### src/rtl/multiport_register_file.sv
// Multi-port general-purpose register file with hardwired zero register,
// optional same-cycle write bypass, highest-port-wins writes and a busy scoreboard.
module multiport_register_file #(
   parameter int WordLen    = 32,
   parameter int WordCount  = 32,
   parameter int ReadPorts  = 2,
   parameter int WritePorts = 2,
   parameter int ZeroReg    = 1,
   parameter int Bypass     = 1,
   localparam int AW        = (WordCount > 1) ? $clog2(WordCount) : 1
) (
   input  logic                            clk,
   input  logic                            rst,
   input  logic [WritePorts-1:0]           RegWrite,
   input  logic [WritePorts*AW-1:0]        writeRegister,
   input  logic [WritePorts*WordLen-1:0]   WriteData,
   input  logic [ReadPorts*AW-1:0]         readRegister,
   output logic [ReadPorts*WordLen-1:0]    ReadData,
   output logic [ReadPorts-1:0]            readBusy,
   input  logic                            reserveValid,
   input  logic [AW-1:0]                   reserveRegister,
   output logic [WordCount-1:0]            busyMask
);

   logic [WordLen-1:0]   regs  [WordCount];
   logic [WordLen-1:0]   wrVal [WordCount];
   logic [WordCount-1:0] wrEn;
   logic [WordCount-1:0] resvHit;
   logic [ReadPorts-1:0] rdHit;

   // Register 0 is dead storage when the zero register is enabled.
   function automatic logic isLive(input int idx);
      return !((ZeroReg != 0) && (idx == 0));
   endfunction

   // Per-register write decode. Ports are scanned in ascending order so the
   // highest-index port targeting a register overrides the lower ones. Addresses
   // at or beyond WordCount match no register and simply fall away.
   always_comb begin : writeDecode
      for (int i = 0; i < WordCount; i++) begin
         // NOTE: every always_comb output gets a default before any conditional
         // assignment; a path that leaves it unassigned would infer a latch.
         wrEn[i]    = 1'b0;
         wrVal[i]   = '0;
         resvHit[i] = reserveValid && (reserveRegister == AW'(i)) && isLive(i);
         for (int k = 0; k < WritePorts; k++) begin
            if (RegWrite[k] && (writeRegister[k*AW +: AW] == AW'(i)) && isLive(i)) begin
               wrEn[i]  = 1'b1;
               wrVal[i] = WriteData[k*WordLen +: WordLen];
            end
         end
      end
   end

   // NOTE: the whole array is cleared by reset, so it maps to flops rather than
   // a RAM macro; a RAM-backed variant would have to drop the storage clear.
   always_ff @(posedge clk) begin
      if (rst) begin
         // NOTE: sequential state uses non-blocking assignments only, so every
         // flop samples the pre-edge values regardless of statement order.
         for (int i = 0; i < WordCount; i++) regs[i] <= '0;
         busyMask <= '0;
      end else begin
         for (int i = 0; i < WordCount; i++) begin
            if (wrEn[i]) regs[i] <= wrVal[i];
            // A same-cycle reserve beats the retiring write: the register stays busy.
            busyMask[i] <= resvHit[i] | (busyMask[i] & ~wrEn[i]);
         end
      end
   end

   // Read mux: stored value first, then the bypass overrides it for live,
   // in-range addresses. readBusy always reflects the registered scoreboard.
   always_comb begin : readMux
      ReadData = '0;
      readBusy = '0;
      rdHit    = '0;
      for (int p = 0; p < ReadPorts; p++) begin
         for (int i = 0; i < WordCount; i++) begin
            if ((readRegister[p*AW +: AW] == AW'(i)) && isLive(i)) begin
               ReadData[p*WordLen +: WordLen] = regs[i];
               readBusy[p]                    = busyMask[i];
               rdHit[p]                       = 1'b1;
            end
         end
         if ((Bypass != 0) && rdHit[p]) begin
            for (int k = 0; k < WritePorts; k++) begin
               if (RegWrite[k] && (writeRegister[k*AW +: AW] == readRegister[p*AW +: AW]))
                  ReadData[p*WordLen +: WordLen] = WriteData[k*WordLen +: WordLen];
            end
         end
      end
   end

endmodule

### config.mk
export PLATFORM = asap7
export DESIGN_NAME = multiport_register_file
export DESIGN_NICKNAME = d
export VERILOG_FILES = /design/src/rtl/multiport_register_file.sv
export SDC_FILE = /design/constraint.sdc
export NUM_CORES = 2
export LEC_CHECK = 0
export BUFFER_PORTS_ARGS = -buffer_cell BUFx2_ASAP7_75t_R
export CAP_MARGIN = 5
export CORE_ASPECT_RATIO = 0.8
export CORE_MARGIN = 2
export CORE_UTILIZATION = 65
export CORNER = BC
export DETAILED_ROUTE_END_ITERATION = 10
export PLACE_DENSITY_LB_ADDON = 0.3
export SLEW_MARGIN = 20
export SYNTH_ARGS = -nofsm -noshare
export SYNTH_HDL_FRONTEND = slang
export SYNTH_SLANG_ARGS = --single-unit
### constraint.sdc
# times in ps, capacitances in fF
create_clock -name clk -period 950 [get_ports clk]
set_input_delay 190 -clock clk [delete_from_list [all_inputs] [get_ports clk]]
set_output_delay 190 -clock clk [all_outputs]
set_load 1 [all_outputs]
==> metrics.txt <==
final setup violating endpoints 0; register area share after synthesis ~30%; fin. max-slew vios 0; first-pass GRT wire length 56.8 mm; Ant. Diodes 0; Ys Warns 1; slowest stage cell, crit path AO21x1; dpl hpwl 25.3 mm; drt first-iter violations approximately 4,200; worst-case reg-to-reg path depth 3; fin util about two thirds; Clk Latency, worst-skew pair between 80 and 90 ps; initial core utilization 65.6%; Main synth FF type DFFHQNx1; final setup TNS 0 ps; PortBufs 190; vias in the first global route roughly 75,000; crit path cell chain BUFx2 -> XOR2x2 -> OR4x1 -> OR3x2 -> AO21x1 -> AND5x1 -> AOI22x1 -> BUFx2; share of cells above drive strength 1 a little under a third; Worst-path clk slew around 14 ps; FF+latch count, synth 1,023; CP Capture Type output pin; worst min path class flop to flop; crit path kind primary input to output pin; Core Footprint 1480 um^2; Hold Slack about 36 ps; most frequent cells in the layout DFFHQNx1, OA22x2, AO21x1; Post-CTS Hold Buffers 0; Post-Syn Nets between 7,000 and 8,000; per-cell routed wire length approximately 6 um; Tmin final 816 ps; most numerous cell on the critical path BUFx2; clock root cell BUFx16f; Pwr per Cell Area ~3800 nW/um^2; Startpoint Class primary input; P_leak between 600 and 700 nW; top cells by area, synth DFFHQNx1, OA22x2, OA211x2, BUFx2, OAI22x1; row cnt between 100 and 150; worst hold path cell count 1; CP arrival 626 ps; Resized Gates After CTS 0; pre-CTS WS between 150 and 200 ps; Yosys top cell area share slightly above 30%; Cells after DPL 7,245; maximum clock frequency 1.23 GHz; mean post-synth cell area between 0.1 and 0.15 um^2; antenna viol nets, final 0; largest net degree at the start of global routing around 190; worst-path fanout max 35; final setup margin 134 ps; drt pass-1 iters 6; CTS buffer count 51; CTS sink cnt about 1,000; CTS Buffer Depth 3; Slew @ Worst Pin approximately 270 ps; Worst VDD drop between 3000 and 4000 uV; max cap viols 0; area of the mapped netlist 970 um^2; total number of vias 93,900; routed wire length between 40 and 50 mm; unrepaired setup endpoints after global routing no; ys async rst share 0%; die width around 47 um; Slew headroom between 10% and 20%; period utilisation layout a little under nine tenths; Fillers about 7,400; CTS tree done; layout net count 7,092; Post-Synthesis Cells roughly 7,600; status completed; Hold Fails Final Rpt 0; Layout area overhead -0.141%; Die H just under 40 um; setup bufs post-CTS 0; total die area about 1800 um^2; Post-Route Skew 0 ps; unique cell type count in the Yosys netlist 42; Placer Congestion roughly 0.73; Boundary Pins ~190; Residual DRC 0; crit-path max cell delay between 100 and 150 ps; GRT overflow 0; area leader, netlist DFFHQNx1; Via density roughly 13; commonest non-fill, non-tap cell in the layout DFFHQNx1; H-tree depth 2; Overall Global Routing Usage 27.1%; Non-Filler Instances about 7,400; worst endpoint required time around 760 ps
-- sequential cells by signal (all words and copies together) (netlist names) --
signal and flops:
busyMask 31, regs 992
-- per-layer routing --
metal / global-route usage (%) / up-vias / wire length [um]
M5: 16.3 / 912 / 5060
M6: 1.08 / 44 / 970
M4: 22.0 / 4908 / 11100
M7: 0.113 / - / 57
M3: 46.7 / 15500 / 17200
M2: 50.0 / 45500 / 9750
M1: - / 27000 / -
-- cell type report --
class	instances	area [um^2]	area share, %
Inverter	281	12.5	1.29
Clock inverter	21	2.93	0.302
Tie cell	1	0.0437	0.00451
Clock buffer	72	27.1	2.79
Sequential cell	1023	298	30.8
Multi-Input combinational cell	5295	587	60.6
Timing Repair Buffer	345	32.0	3.30
Tap cell	318	9.27	0.957
-- cells in the mapped netlist (all sizes together) (36+ instances only) --
cell type	n
INV	281
OR2	66
OA222	61
AND4	219
AO32	79
AO22	161
NAND2	653
OR4	47
NOR2	546
AND3	442
OA211	588
OAI22	438
AND2	36
BUF	1005
OR3	41
OA21	97
DFFHQN	1023
AO21	686
OA22	787
AOI21	250
-- critical path: cells and delay by family --
kind	cells	cell delay, ps
xor+xnor	1	34
compound gates	2	137
buf+inv	2	56
simple gates	3	163
-- power breakdown --
part / switching, mW / internal, mW
combinational: 0.316 / 0.159
sequential: 0.0381 / 1.67
clock: 0.652 / 0.872
total: 1.01 / 2.70
-- stage by stage --
stage | power [mW] | instance area (um^2)
after CTS | 3.64 | 964
after detailed placement | 2.21 | 934
after global routing | 3.71 | 969
after floorplan | 2.12 | 970
final | 3.71 | 969
after global placement | 2.20 | 934
-- worst paths after layout --
path | slack [ps] | to | from
min | 36 | busyMask[10] | busyMask[10]
max reg2reg | 834 | regs[1][484] | regs[1][484]
max | 134 | ReadData[51] | readRegister[9]
min reg2reg | 36 | busyMask[10] | busyMask[10]
-- kinds of logic after synthesis --
logic type	Yosys count	synth area share, %
compound gates	3189	40.5
xor+xnor	20	0.331
buf+inv	1286	9.07
flops	1023	30.7
other cells	1	0.00451
simple gates	2086	19.4
No activity file was read; power rests on OpenSTA's default activity.
